**src/rtl/csa_word_sequencer_pkg.sv**
```systemverilog
// Shared definitions for the slice-serial wide adder.
package csa_word_sequencer_pkg;

  typedef enum logic {
    ST_IDLE = 1'b0,
    ST_RUN  = 1'b1
  } state_t;

  // Slice counter width; at least one bit even for a single-slice build.
  function automatic int cnt_width(input int words);
    if (words <= 1) return 1;
    return $clog2(words);
  endfunction

endpackage

```
**src/rtl/csa_word_sequencer_csa.sv**
```systemverilog
// Combinational conditional-sum adder, N bits wide.
// Every bit position starts with both candidate sums/carries (carry-in 0 and 1).
// Adjacent blocks then merge pairwise, doubling the block size each level.
// The real carry-in picks the final candidate at the very end.
module csa_word_sequencer_csa #(
  parameter int N = 4
) (
  input  logic [N-1:0] a,
  input  logic [N-1:0] b,
  input  logic         ci,
  output logic [N-1:0] sum,
  output logic         co
);

  localparam int LEVELS = (N > 1) ? $clog2(N) : 0;

  // s0/s1: per-bit sum assuming the enclosing block's carry-in is 0/1.
  // c0/c1: carry-out of the block that starts at that bit index.
  logic [N-1:0] s0, s1, c0, c1;
  logic         t0, t1;

  // Build candidate pairs, merge blocks level by level, then select on ci.
  always_comb begin
    t0 = 1'b0;
    t1 = 1'b0;
    for (int i = 0; i < N; i++) begin
      s0[i] = a[i] ^ b[i];
      s1[i] = ~(a[i] ^ b[i]);
      c0[i] = a[i] & b[i];
      c1[i] = a[i] | b[i];
    end
    for (int lvl = 0; lvl < LEVELS; lvl++) begin
      for (int j = 0; j < N; j++) begin
        if ((j % (2 << lvl)) == 0 && (j + (1 << lvl)) < N) begin
          // Upper half chooses its candidates from the lower half's carry-out.
          for (int k = 0; k < N; k++) begin
            if (k >= j + (1 << lvl) && k < j + (2 << lvl)) begin
              t0 = c0[j] ? s1[k] : s0[k];
              t1 = c1[j] ? s1[k] : s0[k];
              s0[k] = t0;
              s1[k] = t1;
            end
          end
          t0 = c0[j] ? c1[j + (1 << lvl)] : c0[j + (1 << lvl)];
          t1 = c1[j] ? c1[j + (1 << lvl)] : c0[j + (1 << lvl)];
          c0[j] = t0;
          c1[j] = t1;
        end
      end
    end
    sum = ci ? s1 : s0;
    co  = ci ? c1[0] : c0[0];
  end

endmodule

```
**src/rtl/csa_word_sequencer.sv**
```systemverilog
// Slice-serial wide adder: one N-bit conditional-sum adder is reused WORDS
// times, least-significant slice first, with the carry held in a register.
// Operands are captured on an accepted start; sum/co only update on completion.
module csa_word_sequencer
  import csa_word_sequencer_pkg::*;
#(
  parameter int N     = 4,
  parameter int WORDS = 4,
  parameter int W     = N * WORDS
) (
  input  logic         clk,
  input  logic         reset,
  input  logic         start,
  input  logic [W-1:0] a,
  input  logic [W-1:0] b,
  input  logic         ci,
  output logic         busy,
  output logic         done,
  output logic [W-1:0] sum,
  output logic         co
);

  localparam int CNT_W = cnt_width(WORDS);
  localparam logic [CNT_W-1:0] CNT_LAST = CNT_W'(WORDS - 1);

  state_t           state, state_nxt;
  logic [W-1:0]     a_sh, a_sh_nxt;
  logic [W-1:0]     b_sh, b_sh_nxt;
  logic             carry, carry_nxt;
  logic [CNT_W-1:0] cnt, cnt_nxt;
  logic [W-1:0]     acc, acc_nxt;
  logic [W-1:0]     sum_nxt;
  logic             co_nxt, busy_nxt, done_nxt;

  logic [N-1:0]     slice_sum;
  logic             slice_co;
  logic [W-1:0]     acc_shift;

  csa_word_sequencer_csa #(.N(N)) u_csa (
    .a   (a_sh[N-1:0]),
    .b   (b_sh[N-1:0]),
    .ci  (carry),
    .sum (slice_sum),
    .co  (slice_co)
  );

  // New slice enters the accumulator from the top; single-slice builds skip acc.
  generate
    if (WORDS > 1) begin : g_acc
      assign acc_shift = {slice_sum, acc[W-1:N]};
    end else begin : g_no_acc
      assign acc_shift = slice_sum;
    end
  endgenerate

  // Next-state and datapath updates for the IDLE/RUN sequencer.
  always_comb begin
    state_nxt = state;
    a_sh_nxt  = a_sh;
    b_sh_nxt  = b_sh;
    carry_nxt = carry;
    cnt_nxt   = cnt;
    acc_nxt   = acc;
    sum_nxt   = sum;
    co_nxt    = co;
    busy_nxt  = busy;
    done_nxt  = 1'b0;
    case (state)
      ST_IDLE: begin
        if (start) begin
          a_sh_nxt  = a;
          b_sh_nxt  = b;
          carry_nxt = ci;
          cnt_nxt   = '0;
          busy_nxt  = 1'b1;
          state_nxt = ST_RUN;
        end
      end
      ST_RUN: begin
        acc_nxt   = acc_shift;
        a_sh_nxt  = a_sh >> N;
        b_sh_nxt  = b_sh >> N;
        carry_nxt = slice_co;
        cnt_nxt   = cnt + 1'b1;
        if (cnt == CNT_LAST) begin
          sum_nxt   = acc_shift;
          co_nxt    = slice_co;
          done_nxt  = 1'b1;
          busy_nxt  = 1'b0;
          state_nxt = ST_IDLE;
        end
      end
      default: begin
        state_nxt = ST_IDLE;
      end
    endcase
  end

  // State and datapath registers with synchronous reset.
  always_ff @(posedge clk) begin
    if (reset) begin
      state <= ST_IDLE;
      a_sh  <= '0;
      b_sh  <= '0;
      carry <= 1'b0;
      cnt   <= '0;
      acc   <= '0;
      sum   <= '0;
      co    <= 1'b0;
      busy  <= 1'b0;
      done  <= 1'b0;
    end else begin
      state <= state_nxt;
      a_sh  <= a_sh_nxt;
      b_sh  <= b_sh_nxt;
      carry <= carry_nxt;
      cnt   <= cnt_nxt;
      acc   <= acc_nxt;
      sum   <= sum_nxt;
      co    <= co_nxt;
      busy  <= busy_nxt;
      done  <= done_nxt;
    end
  end

endmodule

```
**config.mk**
```make
export PLATFORM = ihp-sg13g2
export DESIGN_NAME = csa_word_sequencer
export DESIGN_NICKNAME = d
export VERILOG_FILES = /design/src/rtl/csa_word_sequencer_pkg.sv /design/src/rtl/csa_word_sequencer_csa.sv /design/src/rtl/csa_word_sequencer.sv
export SDC_FILE = /design/constraint.sdc
export NUM_CORES = 1
export LEC_CHECK = 0
export ABC_CLOCK_PERIOD_IN_PS = 2029
export BUFFER_PORTS_ARGS = -buffer_cell sg13g2_buf_2
export CORE_UTILIZATION = 35
export CTS_CLUSTER_SIZE = 5
export DETAILED_ROUTE_END_ITERATION = 6
export PLACE_DENSITY_LB_ADDON = 0.12
export SYNTH_ARGS = -nofsm -noshare
export SYNTH_HDL_FRONTEND = slang
export SYNTH_SLANG_ARGS = --single-unit
```
**constraint.sdc**
```tcl
create_clock -name clk -period 2.03 [get_ports clk]
set_input_delay 0.1015 -clock clk [delete_from_list [all_inputs] [get_ports clk]]
set_output_delay 0.1015 -clock clk [all_outputs]
set_load 0.1 [all_outputs]
```
Word level (Yosys, flattened, before mapping)
Index checks and enable logic that the tools add are counted.
Widths: inputs -> output; s select.
- register bits: 71
- input bits: 36
- word-level logic and storage cells: 65
- add/subtract/negate cells: 1
- equal/unequal tests: 3
- mux-type cells: 31
- bitwise operators: 17
- reduce and logical (&&, ||, !) cells: 3
- operator list (kind ; count):
    $pmux 16 s2 ; 2
    $mux 16 ; 2
    $mux 1 ; 21
    $pmux 1 s2 ; 3
    $not 1->1 ; 5
    $and 1x1->1 ; 4
    $mux 4 ; 1
    $or 1x1->1 ; 4
    $pmux 2 s2 ; 1
    $reduce_and 2->1 ; 2
    $xor 1x1->1 ; 4
    $add 2x1->2 const B ; 1
    $eq 2x2->1 const B ; 1
    $mux 2 ; 1
    $ne 2x1->1 const B ; 1
    $ne 2x2->1 const B ; 1
    $reduce_or 2->1 ; 1

Longest topological paths before layout
Gate-level depths: netlist of run 1.
- depth in word-level cells: 5
- gate-level depth with buffers: 7

Modules after synthesis
A second synthesis of run 1 with hierarchy kept.
- cell total of the unflattened synthesis: 346
- area total of the unflattened synthesis: 6011.0 um^2
- modules (own cells, without submodules) (module ; instances ; cells an instance ; area an instance (um^2)):
    csa_word_sequencer ; 1 ; 321 ; 5728.0
    csa_word_sequencer_csa ; 1 ; 25 ; 282.9

Least setup slack after synthesis of run 1
OpenSTA, ideal clock, no wires.
- path type: reg-to-reg
- start: register a_sh[0]
- end: register carry
- library setup time: 128 ps
- arrival time: 784 ps
- slack: 1117 ps
- stages on the path, launching flop included: 6
- path buffers: 0
- clock period less this slack: 913 ps
- cell sequence: dfrbpq_1 -> o21ai_1 -> a21o_1 -> a22oi_1 -> o21ai_1 -> a21oi_1
- word-level cells in the longest chain between the ends: 5
- elaborated cells between the ends (all ways): 8
- those cells by class: mux (6); bitwise (2)
- ends and longest elaborated chain (element ; line ; source):
    start, declared ; csa_word_sequencer.sv:27 ; logic [W-1:0] a_sh, a_sh_nxt;
    start signal, assigned ; csa_word_sequencer.sv:114 ; a_sh <= a_sh_nxt;
    $and 1x1->1 / $or 1x1->1 (equally long branches) ; csa_word_sequencer_csa.sv:29, csa_word_sequencer_csa.sv:30 ;
    $mux 1 (on tied branches) (2 in a row) ; csa_word_sequencer_csa.sv:44, csa_word_sequencer_csa.sv:45 ;
    $mux 1 * ; csa_word_sequencer_csa.sv:52 ; co = ci ? c1[0] : c0[0];
    $pmux 1 s2 * ; csa_word_sequencer.sv:68 ; case (state)
    end signal, assigned ; csa_word_sequencer.sv:116 ; carry <= carry_nxt;
    end, declared ; csa_word_sequencer.sv:29 ; logic carry, carry_nxt;
Mark *: on every way between the ends. The rest lies on a longest branch, timed or not.
A chain may end at the register's enable or synchronous reset.

Worst setup path after layout of run 1
- start: register state
- end: register sum[5]
- word-level cells in the longest chain between the ends: 1
- ends and longest elaborated chain (element ; line ; source):
    start, declared ; csa_word_sequencer.sv:26 ; state_t state, state_nxt;
    start signal, assigned ; csa_word_sequencer.sv:113 ; state <= state_nxt;
    $reduce_and 2->1 (no line) ; - ;
    end signal, assigned ; csa_word_sequencer.sv:119 ; sum <= sum_nxt;
    end, declared ; csa_word_sequencer.sv:19 ; output logic [W-1:0] sum,
Every way passes these cells.

==> flow_summary.toml, run 1 <==
[status]
status = "complete, but fails checks"
violations = "fanout limit"

[timing]
hold_ws_ps = 66.3
fin_crit_sh_pct = 60.0
fmax_mhz = 821
skew_ps = 3.67
finalHoldViolCount = 0
rsz0062_at_grt = "no"
maxSlewViolCount = 0
fin_crit_ps = 1220
setup-tns-final_ps = 0
fin_ws_ps = 813
setup_viol_count_final = 0
drv_fanout = 1
tightest_slew_ps = 266
slew_headroom_pct = 89.4

[global_route]
grt_overflow = 0
grt_max_degree = 17
grt_pass1_vias = 2618
grtUsageTotal_pct = 5.49
antenna_found_initial = 0
grt_pass1_wl_um = 16200

[yosys]
yosys.area.top_type = "dfrbpq_1"
yosys_warnings = 1
synth_cell_types = 23
synth_cells = 328
syn-cell-area_mm2 = 0.00571
synth_area_leaders = "dfrbpq_1 (57%), nand2_1 (11%), a21oi_1 (7.8%)"
synth_top_area_share_pct = 57.5
postSynthAreaPerCell_um2 = 17.4
synth_flop_cell = "dfrbpq_1"
ys_seq_area_share_pct = 57.5
ys_ff_latch = 67

[detailed_routing]
final_antenna_net_count = 0
wl_per_cell_um = 20.4
drcViolationCount = 0
via_count = 2478
dr.first_iter.drc_count = 90
wl_um = 10100
drt-pass1-iter-count = 4
viasPerCell = 5.01

[setup_path]
crit_arrival_ps = 1430
cp-end-kind = "flip-flop"
cp-start-kind = "flip-flop"
worstSetupPathType = "flip-flop to flip-flop"
critical_path_peak_fanout = 8
critPathRequiredTime_ps = 2240

[min_path]
min_path_type = "input pin to flip-flop"

[power]
p_leak_nw = 563
clockPowerShare_pct = 32.5
power_density_mw_per_mm2 = 419
p_sw_share_pct = 16.9
vdd_ir_drop_max_v = 0.00413
p_seq_share_pct = 60.9
p_sw_uw = 517
p_int_mw = 2.55
power.total_mw = 3.07
power_frac_comb_pct = 6.6

[clock_tree]
clk_latency_ps = 330
cts_sinks = 67
cts_root_buffer = "buf_4"
cts.reportedPaths.clkPinSlew_ps = 30
htreeDepth = 4
cts_buffers = 17
clock_path_buffers = 2
cts_tree = "built"

[final_layout]
post-route-util_pct = 46.2
diodes = 0
areaGrowthSynthToFinish_pct = 28.2
fin_cells = 495
drive_gt1_share_pct = 14.9
postLayoutCellArea_mm2 = 0.00732
fin_nets = 520

[placement]
placed_area_mm2 = 0.00671
place_hpwl_um = 7780
io_buffers = 54
place.gp.congestion = 0.482
place_ws_ps = 784
dp_cells = 456

[flow_run]
drv_cap = 0

[floorplanning]
row_count = 33
start_util_pct = 36.0
die_x_um = 163
io_pins = 55
fp.coreArea_mm2 = 0.0159
n_tap_cell = 0
die_y_um = 163
die_area_mm2 = 0.0265
[cells in the final DEF, fill, tap and decap left out, drive strengths merged]
cell,instances
dlygate4sd3,9
nand2,90
xnor2,6
a21o,2
or4,1
inv,33
buf,98
and2,3
dfrbpq,67
nand2b,2
a22oi,17
or2,1
nor2,4
mux2,24
a21oi,49
nand3,4
tiehi,67
nor2b,5
o21ai,10
xor2,3
[final timing paths]
path                 from  endpoint  slack, ps  cells past startpoint
setup / recovery    state    sum[5]        810                      7
hold / removal       b[2]   b_sh[2]         70                      5
setup reg to reg    state    sum[5]        810                      7
hold reg to reg   sum[14]   sum[14]        280                      2
[synth_stat cells (2+ instances only)]
library cell / count
and2_1: 3
a22oi_1: 17
xnor2_1: 6
nand2b_1: 2
a21o_1: 2
nor2b_1: 5
inv_2: 2
mux2_1: 23
inv_1: 18
dfrbpq_1: 67
nand2_1: 90
o21ai_1: 10
buf_1: 10
xor2_1: 3
buf_4: 2
nor2_1: 4
buf_2: 7
a21oi_1: 49
nand3_1: 4
[per-layer routing]
| layer | track usage, % | vias to the layer above | wire (um) |
|---|---|---|---|
| Metal5 | 0 | - | 0 |
| Metal4 | 0 | 0 | 13 |
| Metal3 | 8.89 | 4 | 4520 |
| Metal2 | 13.6 | 1072 | 5560 |
| Metal1 | - | 1402 | - |
[registers in the layout, indices dropped and copies added (netlist names)]
| signal | flops |
|---|---|
| a_sh | 16 |
| co | 1 |
| busy | 1 |
| done | 1 |
| cnt | 2 |
| acc | 12 |
| sum | 16 |
| carry | 1 |
| state | 1 |
| b_sh | 16 |
[critical path: stages (launching register included)]
cell      delay, ps
dfrbpq_1        180
buf_1           160
nand3_1         140
nand2b_1        190
inv_2           110
buf_1           180
a22oi_1         110
inv_1            40
[final cells by class]
cell class              count  area, um2
repair buffers             90        833
clock inverters            13       70.8
multi-input cells         221       2150
tie cells                  67        486
fillers                   977       8540
inverters                  20        112
flip-flops and latches     67       3280
clock buffers              17        392
[logic make-up after synthesis]
group / Yosys count / synth area share, %
and+or+nand+nor: 110 / 14.6
xor gates and xnor gates: 9 / 2.29
other: 1 / 0.127
AOI/OAI and AO/OA: 78 / 13.0
muxes: 24 / 7.65
buffers and inverters: 39 / 4.86
DFF: 67 / 57.5
[power groups by stage]
stage	Sequential (mW)	Combinational, mW	Clock [mW]
global placement	1.89	0.191	0
global route	1.87	0.227	1.08
CTS	1.87	0.202	1.02
detailed placement	1.89	0.191	0
finish	1.87	0.202	0.997
floorplan	1.89	0.130	0
[timing repair]
| item | in CTS | in global routing |
|---|---|---|
| hold buffers | 9 | 0 |
| hold endpoints to repair | 10 | 0 |
| gates resized for setup | 0 | 0 |
| setup buffers | 0 | 0 |
(Power assumes the default switching activity.)
==> inputs of run 2 (changes only) <==
--- a/config.mk
+++ b/config.mk
@@ -5,7 +5,7 @@
 export SDC_FILE = /design/constraint.sdc
 export NUM_CORES = 1
 export LEC_CHECK = 0
-export ABC_CLOCK_PERIOD_IN_PS = 2029
+export ABC_CLOCK_PERIOD_IN_PS = 1000
 export BUFFER_PORTS_ARGS = -buffer_cell sg13g2_buf_2
 export CORE_UTILIZATION = 35
 export CTS_CLUSTER_SIZE = 5
==> constraint.sdc (replaced) <==
create_clock -name clk -period 1 [get_ports clk]
set_input_delay 0.05 -clock clk [delete_from_list [all_inputs] [get_ports clk]]
set_output_delay 0.05 -clock clk [all_outputs]
set_load 0.1 [all_outputs]
==> flow_summary.toml, run 2 (synthesis gave the netlist of run 1 again) <==
[detailed_routing]
wl_per_cell_um = 20.4
wl_metal2_um = 5650
maxUsedRoutingLayer = "Metal4"
drt-pass1-iter-count = 4
viasPerCell = 5.05
final_antenna_net_count = 0
via_count = 2635
dr.first_iter.drc_count = 110
drcViolationCount = 0
wl_um = 10600
wl_metal4_um = 169
dr_wl_metal3_um = 4830

[global_route]
grt_overflow = 0
grt_pass1_vias = 2803
antenna_found_initial = 0
grt_max_degree = 17
grtUsageTotal_pct = 5.76
grt_pass1_wl_um = 16900

[timing]
rsz0062_at_grt = "yes"
maxSlewViolCount = 0
setup_viol_count_final = 2
finalHoldViolCount = 0
tightest_slew_ps = 215
skew_ps = 5.97
fin_crit_ps = 1020
setup-tns-final_ps = -31.5
hold_ws_ps = 11.2
fmax_mhz = 976
slew_headroom_pct = 91.4
drv_fanout = 1
fin_crit_sh_pct = 102
fin_ws_ps = -24.3

[clock_tree]
cts.reportedPaths.clkPinSlew_ps = 30
cts_buffers = 17
cts_tree = "built"
htreeDepth = 4
cts_root_buffer = "buf_4"
clock_path_buffers = 2
clk_latency_ps = 330
cts_sinks = 67

[power]
p_seq_share_pct = 60.3
power_density_mw_per_mm2 = 820
p_int_mw = 5.22
p_sw_share_pct = 17.1
power_frac_comb_pct = 7.4
clockPowerShare_pct = 32.3
p_leak_nw = 547
p_sw_mw = 1.08
vdd_ir_drop_max_v = 0.0121

[final_layout]
areaGrowthSynthToFinish_pct = 34.6
postLayoutCellArea_mm2 = 0.00769
fin_nets = 547
drive_gt1_share_pct = 17.6
top_regs = "a_sh (16), b_sh (16), sum (16)"
layout_commonest_cell = "nand2_1"
layout_common_cells = "nand2_1 (89), tiehi (67), dfrbpq_1 (63)"
diodes = 0

[floorplanning]
die_y_um = 163
io_pins = 55
die_x_um = 163
die_area_mm2 = 0.0265
n_tap_cell = 0
row_count = 33
start_util_pct = 36.0
fp.coreArea_mm2 = 0.0159

[flow_run]
drv_cap = 0

[placement]
placed_area_mm2 = 0.00683
io_buffers = 54
place.gp.congestion = 0.489
place_hpwl_um = 7950

[setup_path]
cp-end-kind = "flip-flop"
crit_arrival_ps = 1230
critical_path_peak_fanout = 4
path_cells = "buf_1 -> a22oi_1 -> a21o_1 -> a22oi_1 -> o21ai_1 -> a21oi_1"
cp-start-kind = "flip-flop"
critPathMostFrequentCell = "a22oi_1"
cp_slowest_cell = "dfrbpq_2"
regToRegEndpoint = "carry"
r2r-start = "a_sh[0]"
cp_slowest_stage_delay_ps = 190
worst-r2r-setup-slack_ps = -20
worstRegToRegCells = 6
worstSetupPathType = "flip-flop to flip-flop"
critPathRequiredTime_ps = 1210

[min_path]
min_delay_worst_endpoint = "b_sh[5]"
worstHoldPathCells = 4
min_path_type = "input pin to flip-flop"
hold_start = "b[5]"

[status]
violations = "fanout limit, setup timing"
status = "complete, but fails checks"
## run 2: cell count changes in the layout (fill, tap and decap cells not counted), moves of 2 or more
cell and change:
buf_1 +8, buf_2 +6, buf_8 +2, dfrbpq_1 -4, dfrbpq_2 +4, dlygate4sd3_1 +10
## run 2: worst max-delay path by stage
stage | from | to | slack [ps] | depth (start not counted)
4_1_cts | carry | carry | -7 | 5
5_1_grt | carry | carry | -70 | 6
3_3_place_gp | carry | carry | 20 | 5
2_1_floorplan | a_sh[0] | carry | 90 | 5
6_report | a_sh[0] | carry | -20 | 6
3_5_place_dp | carry | carry | -40 | 5
## run 2: power groups by stage
stage                     registers [mW]  logic, mW  clock network (mW)
after floorplan                     3.83      0.263                   0
after global placement              3.83      0.403                   0
after detailed placement            3.83      0.406                   0
after CTS                           3.80      0.449                2.10
after global routing                3.80      0.519                2.24
final                               3.80      0.464                2.04
## run 2: final cells by class
class / instances / area, um2
tie: 67 / 486
clock inverter: 13 / 70.8
inverter: 20 / 112
sequential: 67 / 3290
fill: 958 / 8180
clock buffer: 17 / 392
timing repair buffer: 117 / 1170
multi-input combinational: 221 / 2170
## run 2: layer usage
layer / up-vias / track usage (%)
Metal5: - / 0
Metal2: 1142 / 13.8
Metal3: 35 / 9.63
Metal4: 0 / 0.0173
Metal1: 1458 / -
## run 2: through the flow
stage	instances	setup WS (ps)	power, mW	util (%)
after floorplan	394	87.2	4.09	-
after global placement	465	20.5	4.23	43.0
after detailed placement	465	-43.9	4.24	43.0
after CTS	514	-7.34	6.35	47.8
after global routing	522	-67.6	6.56	48.5
final	522	-24.3	6.30	48.5
## run 2: critical path, delay by kind of cell, from the launching register on
| family | cells | cell delay (ps) |
|---|---|---|
| compound gates | 5 | 640 |
| buf+inv | 1 | 80 |
| flops | 1 | 190 |
## run 2: what timing repair did
| item | CTS | global route |
|---|---|---|
| setup buffers | 3 | 5 |
| setup endpoints to repair | 3 | 14 |
| resized for setup | 3 | 6 |
| hold buffers | 16 | 3 |
| pin swaps | 5 | 10 |
| endpoints found under the hold margin | 17 | 3 |
==> inputs of run 3 (changes only) <==
==> constraint.sdc (replaced) <==
create_clock -name clk -period 1 [get_ports clk]
set_input_delay 0.1 -clock clk [delete_from_list [all_inputs] [get_ports clk]]
set_output_delay 0.1 -clock clk [all_outputs]
set_load 0.1 [all_outputs]
==> flow_summary.toml, run 3 (synthesis gave the netlist of run 1 again) <==
[status]
status = "complete, but fails checks"
violations = "fanout limit"

[placement]
placed_area_mm2 = 0.00689
place_hpwl_um = 7960
place.gp.congestion = 0.483
dp_cells = 471
io_buffers = 54
place_ws_ps = -8.05

[flow_run]
drv_cap = 0

[timing]
setup_viol_count_final = 0
rsz0062_at_grt = "yes"
drv_fanout = 1
fin_crit_ps = 957
finalHoldViolCount = 0
tightest_slew_ps = 218
fin_ws_ps = 42.9
slew_headroom_pct = 91.3
maxSlewViolCount = 0
hold_ws_ps = 39.0
fin_crit_sh_pct = 95.7
skew_ps = 6.17
fmax_mhz = 1040

[final_layout]
postLayoutCellArea_mm2 = 0.00753
areaGrowthSynthToFinish_pct = 31.8
fin_nets = 538
top_regs = "a_sh (16), b_sh (16), sum (16)"
layout_commonest_cell = "nand2_1"
layout_common_cells = "nand2_1 (90), tiehi (67), dfrbpq_1 (63)"
drive_gt1_share_pct = 17.3
fin_cells = 513
diodes = 0

[detailed_routing]
wl_per_cell_um = 20.2
drt-pass1-iter-count = 4
drcViolationCount = 0
wl_um = 10300
via_count = 2548
final_antenna_net_count = 0
dr.first_iter.drc_count = 69
viasPerCell = 4.97

[clock_tree]
cts.reportedPaths.clkPinSlew_ps = 30
cts_tree = "built"
cts_sinks = 67
htreeDepth = 4
clk_latency_ps = 330
clock_path_buffers = 2
cts_root_buffer = "buf_4"
cts_buffers = 17

[setup_path]
cp-start-kind = "flip-flop"
critPathRequiredTime_ps = 1220
cp-end-kind = "flip-flop"
crit_arrival_ps = 1170
worstSetupPathType = "flip-flop to flip-flop"
worst-r2r-setup-slack_ps = 40
critical_path_peak_fanout = 6

[floorplanning]
die_x_um = 163
fp.coreArea_mm2 = 0.0159
row_count = 33
start_util_pct = 36.0
die_area_mm2 = 0.0265
n_tap_cell = 0
die_y_um = 163
io_pins = 55

[power]
vdd_ir_drop_max_v = 0.0132
p_sw_mw = 1.08
p_int_mw = 5.20
p_seq_share_pct = 60.5
p_leak_nw = 552
power_frac_comb_pct = 6.9
clockPowerShare_pct = 32.6
p_sw_share_pct = 17.1
power_density_mw_per_mm2 = 834
power.total_mw = 6.28

[global_route]
grtUsageTotal_pct = 5.64
grt_pass1_vias = 2715
grt_max_degree = 17
grt_pass1_wl_um = 16500
grt_overflow = 0
antenna_found_initial = 0

[min_path]
min_path_type = "input pin to flip-flop"
==> run 3: cell types whose count changed in the layout (fill, tap and decap cells not counted), sizes merged <==
cell         previous run  this run
dlygate4sd3            19         9
buf                   115       116
==> run 3: power by group through the flow <==
stage                     Clock [mW]  Combinational, mW  Sequential, mW
after floorplan                    0              0.263            3.83
after global placement             0              0.410            3.83
after detailed placement           0              0.412            3.83
after CTS                       2.10              0.435            3.80
after global routing            2.22              0.488            3.81
final                           2.05              0.435            3.80
==> run 3: repair_timing <==
item	4_1_cts	5_1_grt
setup endpoints to repair	3	8
hold buffers	9	0
hold endpoints to repair	10	0
setup buffers	0	3
pin swaps	2	10
resized for setup	1	5
==> run 3: cell type report <==
class,instances,area (um2)
clock buffer,17,392
clock inverter,13,70.8
fill,979,8340
inverter,20,112
multi-input combinational,221,2150
sequential,67,3290
tie,67,486
timing repair buffer,108,1030
==> run 3: metrics by stage <==
stage | setup TNS, ps | util [%]
after CTS | 0 | 47.3
after detailed placement | -20.6 | 43.4
after floorplan | 0 | -
after global routing | -121 | 47.5
after global placement | 0 | 43.4
final | 0 | 47.5
==> run 3: path summary, 6_finish.rpt <==
path	cells after the start	from	end
worst min-delay path	5	b[2]	b_sh[2]
worst max register to register	6	a_sh[1]	acc[15]
worst min register to register	2	sum[14]	sum[14]
worst max-delay path	6	a_sh[1]	acc[15]
==> run 3: layer usage <==
metal   share of wire [%]  routed length [um]  global-route usage [%]
Metal4               0.48                  50                       0
Metal2                 55                5690                    13.8
Metal5                  0                   0                       0
Metal3                 45                4610                    9.24
==> run 3: critical path, cell delays in order (launching register included) <==
cell and delay [ps]:
dfrbpq_2 220, a22oi_1 110, buf_1 90, a21oi_1 120, nor2_2 60, or4_1 200, nand3_1 40
